===== src/rtl/uart_tx_arbiter_pkg.sv =====
// ----------------------------------------------------------------------------
// uart_tx_arbiter_pkg
// Shared definitions for the UART transmit arbiter slice: arbiter state
// encoding, default string geometry of the uart_tx_supervisor and a helper
// that clamps a requested byte count to what the data word can hold.
// ----------------------------------------------------------------------------
package uart_tx_arbiter_pkg;

    // Geometry of the shared string-level transmitter.
    localparam int unsigned UART_MAX_LEN    = 14;
    localparam int unsigned UART_DATA_WIDTH = 112;

    typedef enum logic [1:0] {
        StIdle     = 2'd0,
        StLaunch   = 2'd1,
        StWait     = 2'd2,
        StComplete = 2'd3
    } arbState_e;

    // Lengths past maxLen would make the supervisor index outside its data word.
    function automatic logic [7:0] clampLength(input logic [7:0] len,
                                               input int unsigned maxLen);
        logic [7:0] limit;
        limit = 8'(maxLen);
        return (len > limit) ? limit : len;
    endfunction

endpackage


===== src/rtl/rr_priority_picker.sv =====
// ----------------------------------------------------------------------------
// rr_priority_picker
// Combinational round-robin picker. Returns the first set request at or after
// the pointer, scanning upward and wrapping modulo NUM_REQ. Usable by any
// arbiter sharing one resource between several requesters.
//
// Ports:
//   i_req     request vector, one bit per requester
//   i_ptr     index holding the highest priority this round (< NUM_REQ)
//   o_valid   at least one request is set
//   o_winner  index of the chosen requester (0 when o_valid is low)
// ----------------------------------------------------------------------------
module rr_priority_picker
    import uart_tx_arbiter_pkg::*;
#(
    parameter int unsigned NUM_REQ = 4,
    parameter int unsigned IDX_W   = 2
) (
    input  logic [NUM_REQ-1:0] i_req,
    input  logic [IDX_W-1:0]   i_ptr,
    output logic               o_valid,
    output logic [IDX_W-1:0]   o_winner
);

    // Walk from the farthest offset to the nearest so the nearest hit is the
    // last assignment and therefore the one that sticks.
    always_comb begin
        o_valid  = 1'b0;
        o_winner = '0;
        for (int off = int'(NUM_REQ) - 1; off >= 0; off--) begin
            int               pos;
            logic [IDX_W-1:0] sel;
            pos = int'(i_ptr) + off;
            if (pos >= int'(NUM_REQ)) begin
                pos = pos - int'(NUM_REQ);
            end
            sel = IDX_W'(pos);
            if (i_req[sel]) begin
                o_valid  = 1'b1;
                o_winner = sel;
            end
        end
    end

endmodule


===== src/rtl/uart_tx_arbiter.sv =====
// ----------------------------------------------------------------------------
// uart_tx_arbiter
// Shares one uart_tx_supervisor between NUM_REQ requesters with round-robin
// priority. The winner's string and length are latched at grant, the
// supervisor is launched with a one-cycle begin pulse, and the owner gets a
// one-cycle done pulse when the supervisor finishes (or the optional watchdog
// gives up). Priority then rotates to the requester after the owner.
//
// Ports:
//   i_clock, i_reset  clock, asynchronous active-high reset
//   i_req             level request per requester, held until its o_done
//   i_reqData         packed strings, requester k at [k*DATA_WIDTH +: DATA_WIDTH]
//   i_reqLength       byte counts, requester k at [k*8 +: 8]
//   o_grant           one-hot current owner, 0 when idle
//   o_done            one-cycle completion pulse to the owner
//   o_timeout         pulses with o_done when the watchdog aborted the transfer
//   o_txBegin         supervisor launch pulse
//   o_txData          latched string for the supervisor
//   o_txDataLength    latched, clamped byte count for the supervisor
//   i_txBusy          supervisor busy
//   i_txDone          supervisor done pulse
// All outputs are registered.
// ----------------------------------------------------------------------------
module uart_tx_arbiter
    import uart_tx_arbiter_pkg::*;
#(
    parameter int unsigned NUM_REQ        = 4,
    parameter int unsigned DATA_WIDTH     = UART_DATA_WIDTH,
    parameter int unsigned MAX_LEN        = UART_MAX_LEN,
    parameter int unsigned TIMEOUT_CYCLES = 0
) (
    input  logic                          i_clock,
    input  logic                          i_reset,
    input  logic [NUM_REQ-1:0]            i_req,
    input  logic [NUM_REQ*DATA_WIDTH-1:0] i_reqData,
    input  logic [NUM_REQ*8-1:0]          i_reqLength,
    output logic [NUM_REQ-1:0]            o_grant,
    output logic [NUM_REQ-1:0]            o_done,
    output logic                          o_timeout,
    output logic                          o_txBegin,
    output logic [DATA_WIDTH-1:0]         o_txData,
    output logic [7:0]                    o_txDataLength,
    input  logic                          i_txBusy,
    input  logic                          i_txDone
);

    localparam int unsigned IDX_W = (NUM_REQ > 1) ? $clog2(NUM_REQ) : 1;

    arbState_e              stateQ, stateD;
    logic [IDX_W-1:0]       ptrQ, ptrD;
    logic [IDX_W-1:0]       ownerQ, ownerD;
    logic [31:0]            wdCntQ, wdCntD;

    logic [NUM_REQ-1:0]     grantQ, grantD;
    logic [NUM_REQ-1:0]     doneQ, doneD;
    logic                   timeoutQ, timeoutD;
    logic                   txBeginQ, txBeginD;
    logic [DATA_WIDTH-1:0]  txDataQ, txDataD;
    logic [7:0]             txLenQ, txLenD;

    logic                   pickValid;
    logic [IDX_W-1:0]       pickIdx;
    logic                   launch;
    logic                   wdExpired;
    logic                   finish;

    rr_priority_picker #(
        .NUM_REQ (NUM_REQ),
        .IDX_W   (IDX_W)
    ) u_picker (
        .i_req    (i_req),
        .i_ptr    (ptrQ),
        .o_valid  (pickValid),
        .o_winner (pickIdx)
    );

    // The supervisor has no reset of its own, so it can still be busy after
    // an arbiter reset; a launch is only allowed once it has gone quiet.
    assign launch    = (stateQ == StIdle) && pickValid && !i_txBusy;
    // Fires on the edge that ends the TIMEOUT_CYCLES-th WAIT cycle.
    assign wdExpired = (TIMEOUT_CYCLES != 0) && ((wdCntQ + 32'd1) == TIMEOUT_CYCLES);
    assign finish    = (stateQ == StWait) && (i_txDone || wdExpired);

    // State register.
    always_ff @(posedge i_clock or posedge i_reset) begin
        if (i_reset) begin
            stateQ <= StIdle;
        end else begin
            stateQ <= stateD;
        end
    end

    // Next-state logic.
    always_comb begin
        stateD = stateQ;
        unique case (stateQ)
            StIdle:     if (launch) stateD = StLaunch;
            StLaunch:   stateD = StWait;
            StWait:     if (finish) stateD = StComplete;
            StComplete: stateD = StIdle;
            default:    stateD = StIdle;
        endcase
    end

    // Output and datapath next values; everything lands in registers so the
    // begin pulse coincides with LAUNCH and the done pulse with COMPLETE.
    always_comb begin
        grantD   = grantQ;
        txDataD  = txDataQ;
        txLenD   = txLenQ;
        ownerD   = ownerQ;
        ptrD     = ptrQ;
        wdCntD   = wdCntQ;
        doneD    = '0;
        timeoutD = 1'b0;
        txBeginD = 1'b0;

        unique case (stateQ)
            StIdle: begin
                if (launch) begin
                    grantD   = NUM_REQ'(1) << pickIdx;
                    ownerD   = pickIdx;
                    txBeginD = 1'b1;
                    for (int k = 0; k < int'(NUM_REQ); k++) begin
                        if (pickIdx == IDX_W'(k)) begin
                            txDataD = i_reqData[k*DATA_WIDTH +: DATA_WIDTH];
                            txLenD  = clampLength(i_reqLength[k*8 +: 8], MAX_LEN);
                        end
                    end
                end
            end
            StLaunch: begin
                wdCntD = '0;
            end
            StWait: begin
                wdCntD = wdCntQ + 32'd1;
                if (finish) begin
                    doneD    = NUM_REQ'(1) << ownerQ;
                    // A real done in the same cycle wins over the watchdog.
                    timeoutD = !i_txDone;
                    grantD   = '0;
                    ptrD     = (ownerQ == IDX_W'(NUM_REQ - 1)) ? '0 : ownerQ + 1'b1;
                end
            end
            StComplete: begin
            end
            default: begin
            end
        endcase
    end

    // Output and datapath registers.
    always_ff @(posedge i_clock or posedge i_reset) begin
        if (i_reset) begin
            grantQ   <= '0;
            doneQ    <= '0;
            timeoutQ <= 1'b0;
            txBeginQ <= 1'b0;
            txDataQ  <= '0;
            txLenQ   <= '0;
            ownerQ   <= '0;
            ptrQ     <= '0;
            wdCntQ   <= '0;
        end else begin
            grantQ   <= grantD;
            doneQ    <= doneD;
            timeoutQ <= timeoutD;
            txBeginQ <= txBeginD;
            txDataQ  <= txDataD;
            txLenQ   <= txLenD;
            ownerQ   <= ownerD;
            ptrQ     <= ptrD;
            wdCntQ   <= wdCntD;
        end
    end

    assign o_grant        = grantQ;
    assign o_done         = doneQ;
    assign o_timeout      = timeoutQ;
    assign o_txBegin      = txBeginQ;
    assign o_txData       = txDataQ;
    assign o_txDataLength = txLenQ;

endmodule


===== config.mk =====
export PLATFORM = asap7
export DESIGN_NAME = uart_tx_arbiter
export DESIGN_NICKNAME = d
export VERILOG_FILES = /design/src/rtl/uart_tx_arbiter_pkg.sv /design/src/rtl/rr_priority_picker.sv /design/src/rtl/uart_tx_arbiter.sv
export SDC_FILE = /design/constraint.sdc
export NUM_CORES = 1
export LEC_CHECK = 0
export BUFFER_PORTS_ARGS = -buffer_cell BUFx2_ASAP7_75t_R
export CORE_AREA = 1 1 20.2 20.4
export CORNER = WC
export DETAILED_ROUTE_END_ITERATION = 12
export DIE_AREA = 0 0 21.2 21.4
export GPL_ROUTABILITY_DRIVEN = 0
export HOLD_SLACK_MARGIN = 8.0
export PLACE_DENSITY = 0.75
export SLEW_MARGIN = 0
export SYNTH_ARGS = -nofsm -noshare
export SYNTH_HDL_FRONTEND = slang
export SYNTH_SLANG_ARGS = --single-unit

===== constraint.sdc =====
# times in ps, capacitances in fF
create_clock -name i_clock -period 1440 [get_ports i_clock]
set_clock_uncertainty 5 [all_clocks]
set_input_delay 72 -clock i_clock [delete_from_list [all_inputs] [get_ports i_clock]]
set_output_delay 72 -clock i_clock [all_outputs]
set_load 2 [all_outputs]

==> summary.txt, run 1 <==
Outcome
  • Outcome: finished clean

Clock network
  • CTS root buf: BUFx4
  • Setup bufs post-CTS: 0
  • Sink Count: ~130
  • Num CTS Buffers: 17
  • CTS tree: built
  • CTS max path bufs: 2
  • H-Tree Depth: 4
  • Worst skew pair latency: ~130 ps
  • Post-CTS sizing: 0
  • CTS clk-pin slew, worst paths: 23 ps

Global route
  • Vias in the first global route: approximately 14000
  • GRT Overall Usage: between 10% and 20%
  • First-pass GRT wire length: around 7.7 mm
  • GRT overflow: 0
  • Largest net degree at the start of global routing: 86

Layout
  • Share of cells above drive strength 1: 60.9%
  • Fin area: 208 um2
  • FILL cells: ~1900
  • ANT cells: 0
  • NumNets Final: about 2500
  • Commonest non-fill, non-tap cells in the layout: 850 x BUFx2, 238 x OR3x1, 219 x AND2x2, 139 x INVx1
  • Layout area overhead: 39.5%
  • Commonest non-fill, non-tap cell in the layout: BUFx2

Logic synthesis
  • Ys flop type: DFFASRHQNx1
  • Count of cell types in the netlist: 33
  • Mapped Cells: between 1000 and 1500
  • Syn Std Cell Area: about 150 um2
  • Seq/Total Area, Yosys: ~33%
  • Syn Area/Cell: 0.119 um2
  • Yosys Warn Count: 1
  • Async SR Flop Fraction: 100%
  • #FFs+latches synth: roughly 130

Routing
  • Iter 0 DRT Violations: about 370
  • Via count: about 16000
  • 1st-pass router iterations: 4
  • Vias/cell: approximately 7.1
  • DRC errors left: 0
  • Final WL: about 5.4 mm
  • WL per Instance: approximately 2.5 um
  • Antenna viol nets, final: 0

Place
  • DP Area: approximately 190 um2
  • HPWL after DPL: ~4 mm
  • Port bufs: 612

Power and ir drop
  • Pwr dens: approximately 3000 mW/mm2
  • P_leak: about 2300 nW
  • Max IR drop VDD: 0.00102 V

STA
  • FMAX: 1350 MHz
  • WHS: 20.6 ps
  • Final worst path period share: between 50% and 60%
  • Final Hold Fails: 0
  • Final max-slew violation count: 0
  • RSZ-0062 raised after global routing: false
  • Slew margin rel.: 15.5%
  • Slew of the pin with the lowest slew margin: approximately 270 ps
  • Setup violators final: 0
  • Fin crit period: 739 ps
  • Setup TNS: 0 ps

Floorplanning
  • Core ar.: 367 um2
  • Initial Util: around 40%
  • Die Span X: 21.2 um
  • Ports: 618
  • Row count: around 70
  • Die area: 454 um2
  • Die Span Y: approximately 21 um

Worst setup path
  • Startpoint Class: flop
  • Reg2Reg Depth: 9
  • Worst path bufs/invs: 3
  • Stages on the worst setup path: 9
  • CP Capture Type: flop
  • Crit path DAT: around 830 ps
  • Crit path max fanout: between 80 and 90
  • CP top delay family: buffers and inverters
  • Critical path type: reg2reg
  • Cell Chain, Critical Path: AND2x2 -> AO21x1 -> AOI221x1 -> BUFx5 -> BUFx2 -> AND2x2 -> OR3x1 -> AO32x1 -> BUFx2
  • Critical Path RT: ~1500 ps
  • Slowest-stage cell, CP: BUFx2
  • Crit-path max cell delay: between 150 and 200 ps

Min path
  • Worst Hold Class: in2reg
  • Hold Path Cell Cnt: 3

Flow run
  • Max-cap viol count: 0
==> layer usage <==
metal / share of wire (%) / routed length [um] / GRT usage, % / vias up
M7: 0 / 0 / 0 / -
M6: 0 / 0 / 0 / 0
M5: 9.1 / 496 / 7.81 / 4
M4: 16 / 883 / 6.74 / 445
M3: 45 / 2440 / 25.1 / 1681
M2: 30 / 1620 / 28.1 / 7879
M1: - / - / - / 5621
==> state kept, by name, indices dropped and copies added, names as in the netlist <==
name,count
o_done,4
o_grant,4
o_txBegin,1
o_txData,112
o_txDataLength,4
ownerQ,2
ptrQ,2
stateQ,2
==> final timing paths <==
kind,slack (ps),from,endpoint
worst max-delay path,701,ptrQ[1],o_txData[31]
worst min register to register,86,o_grant[3],o_grant[3]
worst min-delay path,21,i_reqData[293],o_txData[69]
min in group asynchronous,22,i_reset,o_txData[12]
max in group asynchronous,1177,i_reset,o_txData[61]
worst max register to register,701,ptrQ[1],o_txData[31]
==> power by group <==
part           internal, W  switching, W  leakage (nW)
combinational     0.000193      0.000184          1880
sequential        0.000141     0.0000147           300
clock            0.0000534     0.0000357           102
==> stage by stage <==
stage	total power [W]	setup WS [ps]	std cells	utilization (%)
2_1_floorplan	0.000490	740	1390	-
3_3_place_gp	0.000502	743	1938	50.5
3_5_place_dp	0.000505	737	1938	50.5
4_1_cts	0.000609	742	2101	54.5
5_1_grt	0.000644	690	2201	56.7
6_report	0.000624	701	2201	56.7
==> cell type report <==
cell class | instances | area (um2) | share of cell area, %
flip-flops and latches | 131 | 49.7 | 23.8
clock buffers | 26 | 4.69 | 2.25
clock inverters | 6 | 0.496 | 0.238
inverters | 141 | 6.27 | 3.01
repair buffers | 860 | 63.6 | 30.6
well taps | 142 | 4.14 | 1.99
tie cells | 136 | 5.95 | 2.86
multi-input cells | 759 | 73.4 | 35.2
==> Yosys cell counts, types with 3 or more instances <==
cell type,n,area (um2)
AND2x4,13,1.90
NAND2x1,7,0.612
OR3x1,238,20.8
OA21x2,119,12.1
AND3x1,11,0.962
OAI22x1,3,0.437
OAI21x1,3,0.350
AO21x1,11,0.962
AO32x1,114,13.3
BUFx2,108,7.87
BUFx3,102,8.92
AND2x2,219,19.2
DFFASRHQNx1,131,49.7
BUFx12f,11,2.89
OR4x1,5,0.510
INVx1,140,6.12
==> worst min-delay path, stage by stage <==
cell and delay [ps]:
BUFx2 23, OR3x1 44, AO32x1 39
==> timing repair <==
action | in CTS | in global routing
endpoints found under the setup margin | 0 | 0
endpoints found under the hold margin | 138 | 83
hold buffers | 131 | 97
==> logic make-up (layout without fill, tap and decap cells) <==
group                  count (synthesis)  after routing  synth area share (%)
other                                  2            136                0.0586
AO/OA/AOI/OAI                        258            258                  19.0
AND/OR/NAND/NOR                      499            499                  30.0
XOR/XNOR                               2              2                 0.215
flip-flops                           131            131                  33.3
buffers and inverters                364           1033                  17.5
(Power assumes the default switching activity.)
==> run 2: changes to the inputs <==
--- a/config.mk
+++ b/config.mk
@@ -5,14 +5,15 @@
 export SDC_FILE = /design/constraint.sdc
 export NUM_CORES = 1
 export LEC_CHECK = 0
+export ABC_AREA = 1
 export BUFFER_PORTS_ARGS = -buffer_cell BUFx2_ASAP7_75t_R
-export CORE_AREA = 1 1 20.2 20.4
+export CORE_ASPECT_RATIO = 0.8
+export CORE_UTILIZATION = 45
 export CORNER = WC
 export DETAILED_ROUTE_END_ITERATION = 12
-export DIE_AREA = 0 0 21.2 21.4
 export GPL_ROUTABILITY_DRIVEN = 0
 export HOLD_SLACK_MARGIN = 8.0
-export PLACE_DENSITY = 0.75
+export PLACE_DENSITY = 0.82
 export SLEW_MARGIN = 0
 export SYNTH_ARGS = -nofsm -noshare
 export SYNTH_HDL_FRONTEND = slang
==> constraint.sdc (replaced) <==
# times in ps, capacitances in fF
create_clock -name i_clock -period 670 [get_ports i_clock]
set_clock_uncertainty 5 [all_clocks]
set_input_delay 33.5 -clock i_clock [delete_from_list [all_inputs] [get_ports i_clock]]
set_output_delay 33.5 -clock i_clock [all_outputs]
set_load 2 [all_outputs]
==> summary.txt, run 2 <==
Outcome
  • Outcome: complete, but fails checks (was finished clean)
  • Failing checks: setup timing

Logic synthesis
  • Yosys Warn Count: 1 (unchanged)
  • Top-count cell post-synth: INVx1 (was OR3x1)
  • Xor/xnor share of the synthesized area: 0.295% (was 0.215%)
  • Adder-Cell Fraction of Synth Area: 0% (unchanged)
  • Syn Std Cell Area: 168 um2 (was 149 um2)
  • Post-synth top area cell: DFFASRHQNx1 (unchanged)
  • Simple-gate share of the synthesized area: 16.7% (was 30.0%)
  • #FFs+latches synth: 131 (unchanged)
  • Async SR Flop Fraction: 100% (unchanged)
  • Count of cell types in the netlist: 30 (was 33)
  • Most frequent cells after synthesis: 264 x INVx1, 246 x OAI21x1, 241 x AOI21x1 (was 238 x OR3x1, 219 x AND2x2, 140 x INVx1)
  • Seq/Total Area, Yosys: 29.6% (was 33.3%)
  • Compound-cell area share of the yosys netlist: 41.4% (was 19.0%)
  • Largest family of logic cells by synthesized area: compound AO/OA/AOI/OAI gates (was simple AND/OR/NAND/NOR gates)
  • Top cells by area, synth: DFFASRHQNx1 30%, OAI21x1 17%, AOI21x1 17% (was DFFASRHQNx1 33%, OR3x1 14%, AND2x2 13%)
  • Yosys top cell area share: 29.6% (was 33.3%)
  • Ys flop type: DFFASRHQNx1 (unchanged)
  • Mapped Cells: 1431 (was 1256)
  • Syn Area/Cell: 0.117 um2 (was 0.119 um2)

STA
  • Slew of the pin with the lowest slew margin: 302 ps (was 270 ps)
  • Final max-slew violation count: 0 (unchanged)
  • Final Hold Fails: 0 (unchanged)
  • Setup violators final: 20 (was 0)
  • Final worst path period share: 103% (was 51.3%)
  • WHS: 2.68 ps (was 20.6 ps)
  • Fin crit period: 687 ps (was 739 ps)
  • Slew margin rel.: 5.67% (was 15.5%)
  • FMAX: 1460 MHz (was 1350 MHz)
  • Setup TNS: -107 ps (was 0 ps)
  • Final WS setup: -17.0 ps (was 701 ps)

Floorplanning
  • Die area: 455 um2 (was 454 um2)
  • Row count: 63 (was 71)
  • Initial Util: 45.8% (was 40.6%)
  • Core ar.: 366 um2 (was 367 um2)
  • Die Span Y: 19.3 um (was 21.4 um)
  • Ports: 618 (unchanged)
  • Die Span X: 23.6 um (was 21.2 um)

Layout
  • FF+latch area: 49.7 um2 (unchanged)
  • Number of flip-flops in the largest register: 112 (unchanged)
  • Commonest non-fill, non-tap cell in the layout: BUFx2 (unchanged)
  • ANT cells: 0 (unchanged)
  • Fin area: 292 um2 (was 208 um2)
  • Share of cells above drive strength 1: 59.9% (was 60.9%)
  • NumNets Final: 3520 (was 2534)
  • Commonest non-fill, non-tap cells in the layout: 1513 x BUFx2, 261 x INVx1, 246 x OAI21x1, 241 x AOI21x1, 138 x NAND2x1 (was 850 x BUFx2, 238 x OR3x1, 219 x AND2x2, 139 x INVx1)
  • Layout area overhead: 73.9% (was 39.5%)
  • FILL cells: 1103 (was 1866)
  • Post-layout util: 79.6% (was 56.7%)
  • Multi-input gate area: 98.0 um2 (was 73.4 um2)

Clock network
  • CTS clk-pin slew, worst paths: 19 ps (was 23 ps)
  • Sink Count: 131 (unchanged)
  • H-Tree Depth: 4 (unchanged)
  • CTS root buf: BUFx8 (was BUFx4)
  • CTS max path bufs: 2 (unchanged)
  • Num CTS Buffers: 17 (unchanged)
  • CTS tree: built (unchanged)
  • Worst skew pair latency: 118 ps (was 130 ps)

Power and ir drop
  • Max IR drop VDD: 0.00720 V (was 0.00102 V)
  • P_leak: 3180 nW (was 2280 nW)
  • Pwr dens: 9830 mW/mm2 (was 2990 mW/mm2)

Min path
  • Worst Hold Class: in2reg (unchanged)
  • Hold EP: o_txData[93] (was o_txData[69])
  • Hold path startpoint: i_reqData[205] (was i_reqData[293])
  • Hold Path Cell Cnt: 6 (was 3)

Routing
  • WL M2: 1.92 mm (was 1.62 mm)
  • Via count: 22700 (was 15600)
  • DRC errors left: 0 (unchanged)
  • WL per Instance: 2.71 um (was 2.47 um)
  • Iter 0 DRT Violations: 551 (was 374)
  • Antenna viol nets, final: 0 (unchanged)
  • 1st-pass router iterations: 6 (was 4)
  • Vias/cell: 7.16 (was 7.10)
  • WL M4: 1.47 mm (was 883 um)
  • Final WL: 8.59 mm (was 5.44 mm)
  • Routed wl M3: 4.29 mm (was 2.44 mm)

Worst setup path
  • Crit path DAT: 757 ps (was 834 ps)
  • Crit-path max cell delay: 115 ps (was 154 ps)
  • R2r setup slk: -17 ps (was 701 ps)
  • Startpoint Class: flop (unchanged)
  • Worst path bufs/invs: 2 (was 3)
  • Reg-to-Reg End: o_txData[27] (was o_txData[31])
  • Reg2Reg Depth: 10 (was 9)
  • Slowest-stage cell, CP: DFFASRHQNx1 (was BUFx2)
  • CP top delay family: compound AO/OA/AOI/OAI gates (was buffers and inverters)
  • Critical Path RT: 740 ps (was 1535 ps)
  • Cell Chain, Critical Path: BUFx6f -> XOR2x2 -> NOR2x1 -> NOR2x1 -> OAI21x1 -> NAND2x1 -> BUFx5 -> OA21x2 -> AOI21x1 -> OAI21x1 (was AND2x2 -> AO21x1 -> AOI221x1 -> BUFx5 -> BUFx2 -> AND2x2 -> OR3x1 -> AO32x1 -> BUFx2)
  • Worst flop-to-flop path startpoint: ptrQ[0] (was ptrQ[1])
  • Crit path max fanout: 72 (was 81)
  • CP Capture Type: flop (unchanged)
  • Critical path type: reg2reg (unchanged)

Global route
  • GRT overflow: 0 (unchanged)
  • M4 Usage GRT: 6.76% (was 6.74%)
  • Largest net degree at the start of global routing: 73 (was 86)
  • M2 GRT Util: 33.0% (was 28.1%)
  • GRT Overall Usage: 17.0% (was 13.7%)
  • Gr busiest metal: M3 (was M2)
  • First-pass GRT wire length: 9.73 mm (was 7.71 mm)
  • Global Route M3 Usage: 35.5% (was 25.1%)
  • Vias in the first global route: 18500 (was 14200)

Place
  • Dpl ws: 1.38 ps (was 737 ps)
  • Port bufs: 612 (unchanged)
  • HPWL after DPL: 4.46 mm (was 3.96 mm)
  • DP Area: 219 um2 (was 185 um2)

Flow run
  • Max-cap viol count: 0 (unchanged)
-- run 2: cell count changes after synthesis, moves of 74 or more --
| cell | before | now |
|---|---|---|
| OAI21x1 | 3 | 246 |
| AOI21x1 | 1 | 241 |
| OR3x1 | 238 | 3 |
| AND2x2 | 219 | 5 |
| NAND2x1 | 7 | 138 |
| INVx1 | 140 | 264 |
| AO32x1 | 114 | 0 |
| OR2x2 | 1 | 107 |
| BUFx3 | 102 | 28 |
-- run 2: cell families (layout without fill, tap and decap cells) --
group,Yosys count,count (layout)
xor gates and xnor gates,3,3
AOI/OAI and AO/OA,613,613
and+or+nand+nor,311,311
DFF,131,131
buffers and inverters,371,1851
other,2,136
-- run 2: tightest hold or removal path, stage by stage --
cell     delay [ps]
BUFx2            24
NAND2x1          18
NAND2x1          14
BUFx2            27
NOR2x1           17
OAI21x1          14
-- run 2: area by class of cell --
type	count	area share, %
Tie cell	136	2.04
Tap cell	126	1.26
Timing Repair inverter	1	0.0300
Clock buffer	23	2.09
Multi-Input combinational cell	927	33.6
Clock inverter	9	0.360
Inverter	265	4.04
Sequential cell	131	17.0
Timing Repair Buffer	1553	39.6
-- run 2: worst max-delay path by stage --
stage / from / end / slack [ps] / cells after the start
2_1_floorplan: i_reset / o_done[0] / 9 / 1
3_3_place_gp: ptrQ[0] / o_txData[99] / 15 / 12
3_5_place_dp: ptrQ[0] / o_txData[98] / 1 / 12
4_1_cts: ptrQ[0] / o_txData[3] / 1 / 12
5_1_grt: ptrQ[0] / o_txData[22] / -20 / 10
6_report: ptrQ[0] / o_txData[27] / -17 / 10
-- run 2: what timing repair did --
| action | CTS | global route |
|---|---|---|
| hold buffers | 458 | 427 |
| gates resized for setup | 1 | 15 |
| endpoints found under the hold margin | 167 | 116 |
| endpoints found under the setup margin | 9 | 106 |
| pin swaps | 0 | 3 |
| gates cloned | 0 | 1 |
| setup buffers | 0 | 6 |
-- run 2: report_power, final --
part	switching [W]	leakage, nW	internal [W]
sequential	0.0000383	299	0.000308
clock	0.0000944	145	0.000157
combinational	0.00137	2730	0.000897
total	0.00150	3180	0.00136
-- run 2: per-stage QoR --
step                total power [W]  std cells
floorplan                   0.00202       1565
global placement            0.00233       2247
detailed placement          0.00235       2247
CTS                         0.00265       2737
global route                0.00293       3171
finish                      0.00287       3171
-- run 2: routing by layer --
layer  vias to the layer above  part of all wire, %
M1                        7635                    -
M2                       11200                   22
M3                        3098                   50
M4                         811                   17
M5                          10                   11
M6                           0                0.070
M7                           -                    0
